[config.mk]
export PLATFORM = asap7
export DESIGN_NAME = instr_mem_pipe
export DESIGN_NICKNAME = d
export VERILOG_FILES = /design/src/rtl/instr_mem_pipe_pkg.sv /design/src/rtl/instr_mem_array.sv /design/src/rtl/instr_mem_pipe.sv
export SDC_FILE = /design/constraint.sdc
export NUM_CORES = 1
export LEC_CHECK = 0
export ABC_AREA = 1
export BUFFER_PORTS_ARGS = -buffer_cell BUFx3_ASAP7_75t_R
export CAP_MARGIN = 20
export CELL_PAD_IN_SITES_DETAIL_PLACEMENT = 1
export CELL_PAD_IN_SITES_GLOBAL_PLACEMENT = 2
export CORE_ASPECT_RATIO = 0.75
export CORE_MARGIN = 0.5
export CORE_UTILIZATION = 25
export CORNER = BC
export DETAILED_ROUTE_END_ITERATION = 10
export GPL_TIMING_DRIVEN = 0
export PLACE_DENSITY_LB_ADDON = 0.1
export SYNTH_ARGS = -nofsm -noshare
export SYNTH_HDL_FRONTEND = slang
export SYNTH_SLANG_ARGS = --single-unit
[constraint.sdc]
# times in ps, capacitances in fF
create_clock -name clk -period 270 [get_ports clk]
set_input_delay 54 -clock clk [delete_from_list [all_inputs] [get_ports clk]]
set_output_delay 54 -clock clk [all_outputs]
set_load 5 [all_outputs]
[src/rtl/instr_mem_pipe_pkg.sv]
// Shared types and constants for the instruction memory pipeline.
// Holds the controller state enumeration and the default no-op word.
package instr_mem_pipe_pkg;

    typedef enum logic {
        INIT,
        RUN
    } state_t;

    localparam logic [31:0] DEFAULT_NOP = 32'h0000_0000;

endpackage

[src/rtl/instr_mem_array.sv]
// Instruction storage: one synchronous write port and one asynchronous read port.
// The array has no reset; the controller clears it word by word after reset.
module instr_mem_array #(
    parameter int DATA_W = 32,
    parameter int ADDR_W = 4
) (
    input  logic              clk,
    input  logic              we,
    input  logic [ADDR_W-1:0] waddr,
    input  logic [DATA_W-1:0] wdata,
    input  logic [ADDR_W-1:0] raddr,
    output logic [DATA_W-1:0] rdata
);

    logic [DATA_W-1:0] mem [2**ADDR_W];

    always_ff @(posedge clk) begin
        if (we) begin
            mem[waddr] <= wdata;
        end
    end

    assign rdata = mem[raddr];

endmodule

[src/rtl/instr_mem_pipe.sv]
// Instruction memory with a clear-on-reset sequence, a program-load port and
// a registered fetch output that supports stall, flush and write-first bypass.
module instr_mem_pipe
    import instr_mem_pipe_pkg::*;
#(
    parameter int                DATA_W   = 32,
    parameter int                ADDR_W   = 4,
    parameter logic [DATA_W-1:0] NOP_WORD = DATA_W'(DEFAULT_NOP)
) (
    input  logic              clk,
    input  logic              rst_n,
    input  logic              fetch_req,
    input  logic [ADDR_W-1:0] fetch_addr,
    input  logic              fetch_stall,
    input  logic              fetch_flush,
    output logic [DATA_W-1:0] instr_out,
    output logic              instr_valid,
    output logic              ready,
    input  logic              prog_wr_en,
    input  logic [ADDR_W-1:0] prog_addr,
    input  logic [DATA_W-1:0] prog_data,
    output logic              prog_ack
);

    localparam logic [ADDR_W-1:0] LAST_ADDR = '1;

    state_t            state;
    state_t            state_next;
    logic [ADDR_W-1:0] cnt;
    logic [ADDR_W-1:0] cnt_next;
    logic              mem_we;
    logic [ADDR_W-1:0] mem_waddr;
    logic [DATA_W-1:0] mem_wdata;
    logic [DATA_W-1:0] mem_rdata;
    logic [DATA_W-1:0] fetch_word;
    logic              prog_accept;

    always_ff @(posedge clk or negedge rst_n) begin
        if (!rst_n) begin
            state <= INIT;
            cnt   <= '0;
        end else begin
            state <= state_next;
            cnt   <= cnt_next;
        end
    end

    // INIT owns the write port to clear every word; RUN hands it to program load.
    always_comb begin
        state_next  = state;
        cnt_next    = cnt;
        mem_we      = 1'b0;
        mem_waddr   = prog_addr;
        mem_wdata   = prog_data;
        prog_accept = 1'b0;
        case (state)
            INIT: begin
                mem_we    = 1'b1;
                mem_waddr = cnt;
                mem_wdata = NOP_WORD;
                cnt_next  = cnt + ADDR_W'(1);
                if (cnt == LAST_ADDR) begin
                    state_next = RUN;
                end
            end
            RUN: begin
                mem_we      = prog_wr_en;
                prog_accept = prog_wr_en;
            end
            default: begin
                state_next = INIT;
            end
        endcase
    end

    instr_mem_array #(
        .DATA_W(DATA_W),
        .ADDR_W(ADDR_W)
    ) u_array (
        .clk  (clk),
        .we   (mem_we),
        .waddr(mem_waddr),
        .wdata(mem_wdata),
        .raddr(fetch_addr),
        .rdata(mem_rdata)
    );

    assign ready      = (state == RUN);
    assign fetch_word = (prog_accept && (prog_addr == fetch_addr)) ? prog_data : mem_rdata;

    // Flush beats stall, stall beats a new fetch.
    always_ff @(posedge clk or negedge rst_n) begin
        if (!rst_n) begin
            instr_out   <= NOP_WORD;
            instr_valid <= 1'b0;
            prog_ack    <= 1'b0;
        end else begin
            prog_ack <= prog_accept;
            if (state != RUN) begin
                instr_valid <= 1'b0;
            end else if (fetch_flush) begin
                instr_out   <= NOP_WORD;
                instr_valid <= 1'b0;
            end else if (!fetch_stall) begin
                if (fetch_req) begin
                    instr_out   <= fetch_word;
                    instr_valid <= 1'b1;
                end else begin
                    instr_valid <= 1'b0;
                end
            end
        end
    end

endmodule

==> results.tsv, run 1 <==
metric	value	unit
status	finished, final reports clean	
min_path_type	input port to flip-flop	
clk_pin_slew_worst_paths	15	ps
initial_utilization	25.2	%
r2r_slack	7	ps
die_w	49.5	um
cts-root-buf	BUFx16f	
rr_worst_depth	8	
path_cells	BUFx6f > BUFx3 > OAI21x1 > NOR2x2 > NAND2x2 > BUFx3 > NAND2x1 > OAI21x1	
dr.pass1.iters	3	
critPathMaxStageDelay	42	ps
cp_slowest_cell	DFFASRHQNx1	
cts.sinks	551	
startpoint	ready	
track_usage	10.1	%
cp.depth	8	
ff_latch_area	164	um2
die_y	37.4	um
fin_ws	6.57	ps
cts_tree	done	
wirelength	15.7	mm
netlist-cell-type-count	28	
finalMaxSlewViolations	0	
grt_pass1_wl	21.1	mm
crit_path_start_kind	flip-flop	
die_area	1850	um2
htreeDepth	2	
drive_above_1_share	17.5	%
hold_violations	0	
num_vias	30700	
ys_seq_area_share	37.2	%
maxCapViolations	0	
ios	81	
critPathBufInv	3	
vias_per_cell	7.47	
hpwl	12.2	mm
grt_overflow_total	0	
grt_max_degree	25	
cp.arrival	319	ps
r2r-start	ready	
port-buffer-count	77	
ys_ff_latch	551	
place_ws	-48.9	ps
drt_iter0_markers	297	
gp_congestion	0.562	
dpl-instance-area	459	um2
wl_per_cell	3.80	um
cts_buffer_depth	3	
syn_to_final_growth	9.47	%
core-area	1750	um2
max_freq	3800	MHz
critical_path.top_delay_family	buffers and inverters	
ant_nets	0	
netlist_instances	3569	
hold_path_depth	5	
ys.warnings.count	1	
rsz0062_at_grt	yes	
worst_slew_pin_slew	124	ps
design_area	483	um2
clk_latency	73	ps
insertedDiodeCount	0	
grt_pass1_vias	27100	
layout_common_cells	1123 x OAI21x1, 619 x INVx1, 512 x DFFHQNx1, 400 x NAND2x1, 219 x BUFx2	
powerDensity	21000	nW/um2
avgSynthCellArea	0.124	um2
ir_drop	9.54	mV
finalSetupTns	0	ps
worstPathMaxFanout	10	
cts_made_buffers	35	
final_common_cell	OAI21x1	
nets	3802	
relSlewSlack	61.2	%
post-route-util	27.5	%
finClkSkew	9.76	ps
rows	134	
path_class	flip-flop to flip-flop	
fill_cells	9216	
worstPathRequired	326	ps
period_share	97.6	%
min_period	263	ps
synth_area	441	um2
multi_input_area	227	um2
r2r_end	u_array.mem[8][8]	
setup-violations-final	0	
cp-end-kind	flip-flop	
drcViolationCount	0	
p_leak	0.269	uW
cp-endpoint	u_array.mem[8][8]	
worst min-delay path: cells and delay by family:
kind / cells / cell delay (ps)
compound gates: 2 / 16
simple gates: 1 / 5
buf+inv: 2 / 19
cell families (layout without fill, tap and decap cells):
| family | Yosys count | after routing | share of synthesized area (%) |
|---|---|---|---|
| AO/OA/AOI/OAI | 1352 | 1352 | 36.2 |
| buffers and inverters | 908 | 1081 | 11.2 |
| AND/OR/NAND/NOR | 746 | 747 | 15.0 |
| flip-flops | 551 | 551 | 37.2 |
| XOR/XNOR | 11 | 11 | 0.400 |
| other | 1 | 39 | 0.00992 |
worst min path at each step:
| stage | start | end |
|---|---|---|
| 3_5_place_dp | u_array.mem[15][22] | u_array.mem[15][22] |
| 6_report | prog_data[29] | instr_out[29] |
| 3_3_place_gp | u_array.mem[10][23] | u_array.mem[10][23] |
| 4_1_cts | prog_data[24] | instr_out[24] |
| 5_1_grt | prog_data[29] | instr_out[29] |
| 2_1_floorplan | rst_n | cnt[0] |
stage by stage:
| stage | hold WS, ps | cells | power [uW] |
|---|---|---|---|
| 2_1_floorplan | 37.1 | 3607 | 6410 |
| 3_3_place_gp | 42.0 | 4020 | 6800 |
| 3_5_place_dp | 42.4 | 4020 | 6810 |
| 4_1_cts | 0.0854 | 4102 | 10200 |
| 5_1_grt | 7.76 | 4117 | 10500 |
| 6_report | 12.0 | 4117 | 10100 |
state kept, by name, summed over array words and instances, names as in the netlist:
register     flops
ready            1
cnt              4
prog_ack         1
instr_valid      1
u_array.mem    512
instr_out       32
what timing repair did:
action,in CTS,in global routing
hold buffers,20,0
setup endpoints to repair,5,111
setup buffers,0,14
resized for setup,1,18
pin swaps,0,5
cloned,0,1
endpoints found under the hold margin,31,0
power by group:
group	total [uW]	internal (uW)	switching, uW	leakage (uW)
Sequential	4180	3910	274	0.0854
Clock	3430	2160	1270	0.0205
Combinational	2530	911	1620	0.163
Total	10100	6980	3160	0.269
cell type report:
type / instances / share of cell area (%)
Multi-Input combinational cell: 2110 / 47.1
Sequential cell: 551 / 34.0
Inverter: 629 / 5.74
Buffer: 279 / 4.57
Clock buffer: 56 / 4.06
Tap cell: 336 / 2.03
Timing Repair Buffer: 111 / 1.99
Tie cell: 39 / 0.353
Clock inverter: 6 / 0.154
cell usage after synthesis:
| master | number | area, um2 |
|---|---|---|
| OAI21x1 | 1123 | 131 |
| INVx1 | 621 | 27.2 |
| DFFHQNx1 | 512 | 149 |
| NAND2x1 | 399 | 34.9 |
| BUFx2 | 209 | 15.2 |
| AND2x2 | 176 | 15.4 |
| NOR2x1 | 153 | 13.4 |
| AOI21x1 | 97 | 11.3 |
| AO21x1 | 68 | 5.95 |
| AOI211x1 | 64 | 11.2 |
| BUFx3 | 57 | 4.99 |
| DFFASRHQNx1 | 39 | 14.8 |
| NAND2x2 | 8 | 1.17 |
| XOR2x2 | 7 | 1.12 |
| BUFx4f | 6 | 0.700 |
| INVx2 | 6 | 0.350 |
| BUFx6f | 4 | 0.583 |
| NOR2x2 | 4 | 0.583 |
| XNOR2x2 | 4 | 0.642 |
| BUFx4 | 3 | 0.306 |
| OR4x1 | 2 | 0.204 |
| INVx3 | 1 | 0.0729 |
| INVx4 | 1 | 0.0875 |
| NAND3x1 | 1 | 0.160 |
| NOR3x1 | 1 | 0.160 |
| OR2x2 | 1 | 0.0875 |
| OR3x1 | 1 | 0.0875 |
| TIEHIx1 | 1 | 0.0437 |
layer usage:
metal | wire length, um | track usage, %
M5 | 191 | 1.03
M7 | 0 | 0
M4 | 663 | 1.72
M2 | 8210 | 28.8
M6 | 0 | 0
M3 | 6580 | 17.7
(Power assumes the default switching activity.)
==> run 2: changes to the inputs <==
--- a/config.mk
+++ b/config.mk
@@ -5,13 +5,12 @@
 export SDC_FILE = /design/constraint.sdc
 export NUM_CORES = 1
 export LEC_CHECK = 0
-export ABC_AREA = 1
 export BUFFER_PORTS_ARGS = -buffer_cell BUFx3_ASAP7_75t_R
 export CAP_MARGIN = 20
 export CELL_PAD_IN_SITES_DETAIL_PLACEMENT = 1
 export CELL_PAD_IN_SITES_GLOBAL_PLACEMENT = 2
 export CORE_ASPECT_RATIO = 0.75
-export CORE_MARGIN = 0.5
+export CORE_MARGIN = 3
 export CORE_UTILIZATION = 25
 export CORNER = BC
 export DETAILED_ROUTE_END_ITERATION = 10
==> results.tsv, run 2 <==
metric	value	unit	change
status	finished, final reports clean		
largest_register_ffs	512		unchanged
min_period	251	ps	-12.0 ps
place_ws	-0.859	ps	+48.1 ps
path_class	flip-flop to flip-flop		
nets	3141		-17%
p_int	7190	uW	+2.9%
final_common_cell	DFFHQNx1		
max_freq	3980	MHz	+4.8%
cp-end-kind	flip-flop		
top_regs	u_array.mem: 512 flops, instr_out: 32 flops, cnt: 4 flops		
hold_violations	0		unchanged
relSlewSlack	47.3	%	-14 points
grt_pass1_vias	24500		-9.5%
ys.warnings.count	1		unchanged
fin_ws	18.6	ps	+12.0 ps
p_leak	0.255	uW	-5.3%
die_area	2000	um2	+8.3%
drive_above_1_share	33.4	%	+16 points
initial_utilization	25.3	%	+0.094 points
r2r_end	u_array.mem[6][14]		
netlist-cell-type-count	27		-3.6%
cts-root-buf	BUFx16f		
design_area	414	um2	-14%
regMostFlops	u_array.mem		
ant_nets	0		unchanged
setup-violations-final	0		unchanged
ir_drop	10.1	mV	+6.3%
fin_cells	3427		-17%
drcViolationCount	0		unchanged
wl_per_cell	3.79	um	-0.18%
num_vias	27700		-9.9%
cts.sinks	551		unchanged
finalMaxSlewViolations	0		unchanged
cts_tree	done		
synth.top_cells.by_count	512 x DFFHQNx1, 484 x NAND2x1, 301 x INVx1		
maxCapViolations	0		unchanged
p_total	9800	uW	-3.5%
min_path_type	input port to async pin		
grt_max_degree	32		+28%
core-area	1480	um2	-15%
gp_congestion	0.596		+6.0%
yosysMostFrequentCell	DFFHQNx1		
cts_made_buffers	34		-2.9%
clk_latency	69	ps	-4 ps
combPwrFrac	21.8	%	-3.2 points
seq_power_share	45.9	%	+4.7 points
avgSynthCellArea	0.129	um2	+4.4%
netlist_instances	2904		-19%
switching_share	26.6	%	-4.6 points
rsz0062_at_grt	no		
cp.arrival	306	ps	-13 ps
rows	123		-8.2%
ios	81		unchanged
die_y	39.5	um	+5.8%
period_share	93.1	%	-4.5 points
track_usage	7.48	%	-2.6 points
drt_iter0_markers	670		+130%
worstPathRequired	325	ps	about the same
synth_area	375	um2	-15%
syn_to_final_growth	10.4	%	
power.net_switching	2610	uW	-18%
r2r_slack	19	ps	+12 ps
finClkSkew	7.61	ps	-2.15 ps
ys_ff_latch	551		unchanged
grt_pass1_wl	17.6	mm	-16%
layout_common_cells	512 x DFFHQNx1, 484 x NAND2x1, 301 x INVx1, 289 x AO21x1, 261 x NOR2x1		
worstPathMaxFanout	10		unchanged
ys_seq_area_share	43.8	%	+6.6 points
synth_flop_cell	DFFHQNx1		
dpl-instance-area	392	um2	-15%
rr_worst_depth	9		+1
cts_buffer_depth	3		unchanged
wirelength	13.0	mm	-17%
clkPwrFrac	32.3	%	-1.5 points
clk_pin_slew_worst_paths	13	ps	-2 ps
yosysTopAreaCell	DFFHQNx1		
grt_overflow_total	0		unchanged
synth.area.top_cells	DFFHQNx1 40%, NAND2x1 11%, OA211x2 8.0%, AO21x1 6.7%, OA21x2 6.3%		
vias_per_cell	8.08		+8.2%
dp_cells	3329		-17%
insertedDiodeCount	0		unchanged
hpwl	10.2	mm	-16%
powerDensity	23700	nW/um2	+13%
port-buffer-count	79		+2.6%
dr.pass1.iters	4		+1
yosysTopAreaCellShare	39.9	%	+6.0 points
htreeDepth	2		unchanged
die_w	50.7	um	+2.4%
synthArstFlopShare	7.08	%	unchanged
crit_path_start_kind	flip-flop		
startpoint	ready		
cts_resized	0		-1
worst_slew_pin_slew	169	ps	+44.2 ps
r2r-start	ready		
==> run 2: cell type report <==
cell class | instances | area [um2]
Fill cell | 7499 | 1070
Multi-Input combinational cell | 1787 | 174
Sequential cell | 551 | 164
Buffer | 263 | 23.0
Clock buffer | 56 | 18.1
Inverter | 301 | 13.2
Timing Repair Buffer | 118 | 9.77
Tap cell | 308 | 8.98
Tie cell | 39 | 1.71
Clock inverter | 4 | 0.598
==> run 2: per-layer routing <==
| layer | GRT usage [%] | vias to the layer above | wire length (um) |
|---|---|---|---|
| M4 | 1.43 | 223 | 787 |
| M2 | 20.6 | 16100 | 6500 |
| M5 | 1.91 | 2 | 545 |
| M1 | - | 10100 | - |
| M3 | 12.7 | 1319 | 5170 |
| M6 | 0 | 0 | 0 |
| M7 | 0.0744 | - | 0 |
==> run 2: cell families after synthesis <==
kind of cell / share of synthesized area [%]
AOI/OAI and AO/OA: 25.1
xor gates and xnor gates: 0.300
buffers and inverters: 9.67
DFF: 43.8
other: 0.0117
and+or+nand+nor: 21.1
==> run 2: through the flow <==
step | TNS, ps | utilization, % | hold slack [ps]
final | 0 | 27.9 | 10.7
after global routing | 0 | 27.9 | 6.17
after CTS | 0 | 27.9 | 2.38
after detailed placement | -1.93 | 26.4 | 44.8
after global placement | -0.959 | 26.4 | 44.5
after floorplan | 0 | - | 37.1
==> run 2: how the worst max path moves through the flow <==
stage / cells past startpoint / endpoint
floorplan: 8 / u_array.mem[15][20]
global placement: 8 / instr_out[22]
detailed placement: 8 / instr_out[0]
CTS: 9 / u_array.mem[6][16]
global route: 9 / u_array.mem[6][17]
finish: 9 / u_array.mem[6][14]
==> run 2: what timing repair did <==
action	CTS	global route
endpoints found under the hold margin	50	0
endpoints found under the setup margin	1	0
setup buffers	1	0
hold buffers	38	0
==> run 2: critical path, cell delays in order (launching register included) <==
cell	delay [ps]
DFFASRHQNx1	43
BUFx3	19
BUFx4f	19
AND2x2	17
AO32x1	32
OAI21x1	17
BUFx3	24
BUFx3	29
NAND2x1	11
OA21x2	16
==> run 2: power groups by stage <==
stage,sequential (uW),clock (uW),combinational [uW]
after global routing,4530,3290,2250
after global placement,4580,0,2100
after detailed placement,4580,0,2120
final,4490,3170,2130
after floorplan,4540,0,1790
after CTS,4500,3210,2140
==> run 3: changes to the inputs <==
==> constraint.sdc (replaced) <==
# times in ps, capacitances in fF
create_clock -name clk -period 230 [get_ports clk]
set_input_delay 46 -clock clk [delete_from_list [all_inputs] [get_ports clk]]
set_output_delay 46 -clock clk [all_outputs]
set_load 5 [all_outputs]
==> results.tsv, run 3 (synthesis gave the netlist of run 2 again) <==
metric	value	unit	change
post-route-util	28.8	%	+0.86 points
grt_overflow_total	0		unchanged
path_cells	BUFx3 > BUFx6f > AND2x4 > AO32x2 > OA21x2 > BUFx12f > BUFx12f > NOR2x2 > AO21x1		
p_leak	0.275	uW	+7.8%
grt_max_degree	32		unchanged
rsz0062_at_grt	yes		
top_regs	u_array.mem: 512 flops, instr_out: 32 flops, cnt: 4 flops		
die_area	2000	um2	unchanged
syn_to_final_growth	13.8	%	
dr_wl_m3	5.48	mm	+5.9%
setup-violations-final	53		+53
regMostFlops	u_array.mem		
worstPathRequired	285	ps	-40 ps
hold_violations	0		unchanged
hpwl	10.2	mm	unchanged
path_common_cell	BUFx12f		
clk_pin_slew_worst_paths	15	ps	+2 ps
htreeDepth	2		unchanged
powerDensity	27100	nW/um2	+14%
grt_pass1_vias	24800		+1.0%
drt_iter0_markers	684		+2.1%
fill_cells	7566		+0.89%
status	complete, but fails checks		
nets	3208		+2.1%
layout_common_cells	512 x DFFHQNx1, 473 x NAND2x1, 300 x INVx1, 289 x AO21x1, 256 x OA211x2		
min_period	236	ps	-15.1 ps
insertedDiodeCount	0		unchanged
finClkSkew	8.61	ps	+0.995 ps
cp-end-kind	flip-flop		
rows	123		unchanged
path_class	flip-flop to flip-flop		
p_total	11600	uW	+18%
violations	setup timing		
period_share	103	%	+9.6 points
cp.arrival	291	ps	-15 ps
track_usage	7.58	%	+0.11 points
maxCapViolations	0		unchanged
routedLengthm2	6.59	mm	+1.4%
cp_slowest_cell	DFFASRHQNx1		
cts.sinks	551		unchanged
ir_drop	11.9	mV	+17%
worst_slew_pin_slew	169	ps	+0.0390 ps
gp_congestion	0.596		unchanged
drcViolationCount	0		unchanged
clk_latency	70	ps	about the same
dr.pass1.iters	4		unchanged
design_area	426	um2	+3.1%
cts_made_buffers	34		unchanged
max_freq	4230	MHz	+6.4%
fin_cells	3494		+2.0%
place_ws	-33.7	ps	-32.8 ps
wl_m4	779	um	-1.0%
ios	81		unchanged
worstPathMaxFanout	7		-3
vias_per_cell	8.07		-0.15%
relSlewSlack	47.3	%	about the same
cts_tree	done		
cts-root-buf	BUFx16f		
crit_path_start_kind	flip-flop		
dp_cells	3329		unchanged
num_vias	28200		+1.8%
drive_above_1_share	35.7	%	+2.3 points
initial_utilization	25.3	%	unchanged
port-buffer-count	79		unchanged
wirelength	13.3	mm	+2.6%
dpl-instance-area	392	um2	unchanged
die_w	50.7	um	unchanged
largest_register_ffs	512		unchanged
finalMaxSlewViolations	0		unchanged
cts_buffer_depth	3		unchanged
ant_nets	0		unchanged
min_path_type	input port to flip-flop		
fin_ws	-6.29	ps	-24.9 ps
final_common_cell	DFFHQNx1		
grt_pass1_wl	17.9	mm	+1.3%
core-area	1480	um2	unchanged
wl_per_cell	3.82	um	+0.65%
critPathMaxStageDelay	46	ps	+3 ps
die_y	39.5	um	unchanged
## run 3: cell count changes in the layout (fill, tap and decap cells not counted), sizes merged
cell  delta
BUF     +66
OA21     +1
## run 3: layer usage
metal,up-vias,GRT usage (%),part of all wire [%]
M7,-,0,0
M6,2,0,0
M5,4,1.90,3.7
M4,223,1.47,5.8
M3,1298,13.0,41
M2,16500,20.7,49
M1,10200,-,-
## run 3: area by class of cell
type	instances	area, um2	share of cell area, %
buffer	262	27.6	6.46
clock buffer	56	18.1	4.24
clock inverter	4	0.598	0.140
inverter	301	13.2	3.09
multi-input combinational	1788	176	41.3
sequential	551	164	38.5
tap	308	8.98	2.11
tie	39	1.71	0.400
timing repair buffer	185	16.2	3.81
## run 3: worst paths after layout
path                                    start                  to  slack [ps]  cells after the start
setup / recovery                        ready  u_array.mem[7][12]          -6                      9
hold / removal                  prog_data[18]       instr_out[18]          12                      3
setup reg to reg                        ready  u_array.mem[7][12]          -6                      9
hold reg to reg            u_array.mem[6][10]  u_array.mem[6][10]          45                      2
max in group asynchronous               rst_n              cnt[0]         174                      3
min in group asynchronous               rst_n       instr_out[11]          16                      3
## run 3: critical path: cells and delay by family, from the launching register on
kind,cells,cell delay [ps]
AO/OA/AOI/OAI,3,70
flip-flops,1,46
buffers and inverters,4,75
AND/OR/NAND/NOR,2,19
## run 3: metrics by stage
stage | TNS, ps | hold WS (ps)
finish | -156 | 12.1
global placement | -6467 | 44.5
detailed placement | -6457 | 44.8
global route | -555 | 4.50
floorplan | 0 | 29.1
CTS | -53.7 | 0.245
## run 3: repair_timing
| item | CTS | global route |
|---|---|---|
| hold endpoints to repair | 72 | 0 |
| cloned | 8 | 10 |
| setup buffers | 12 | 15 |
| setup endpoints to repair | 426 | 383 |
| gates resized for setup | 93 | 110 |
| pin swaps | 1 | 6 |
| hold buffers | 63 | 0 |
## run 3: report_power, final
part | internal [uW] | total [uW] | switching [uW]
clock | 2310 | 3720 | 1400
combinational | 1450 | 2560 | 1110
sequential | 4710 | 5290 | 574
total | 8480 | 11600 | 3080
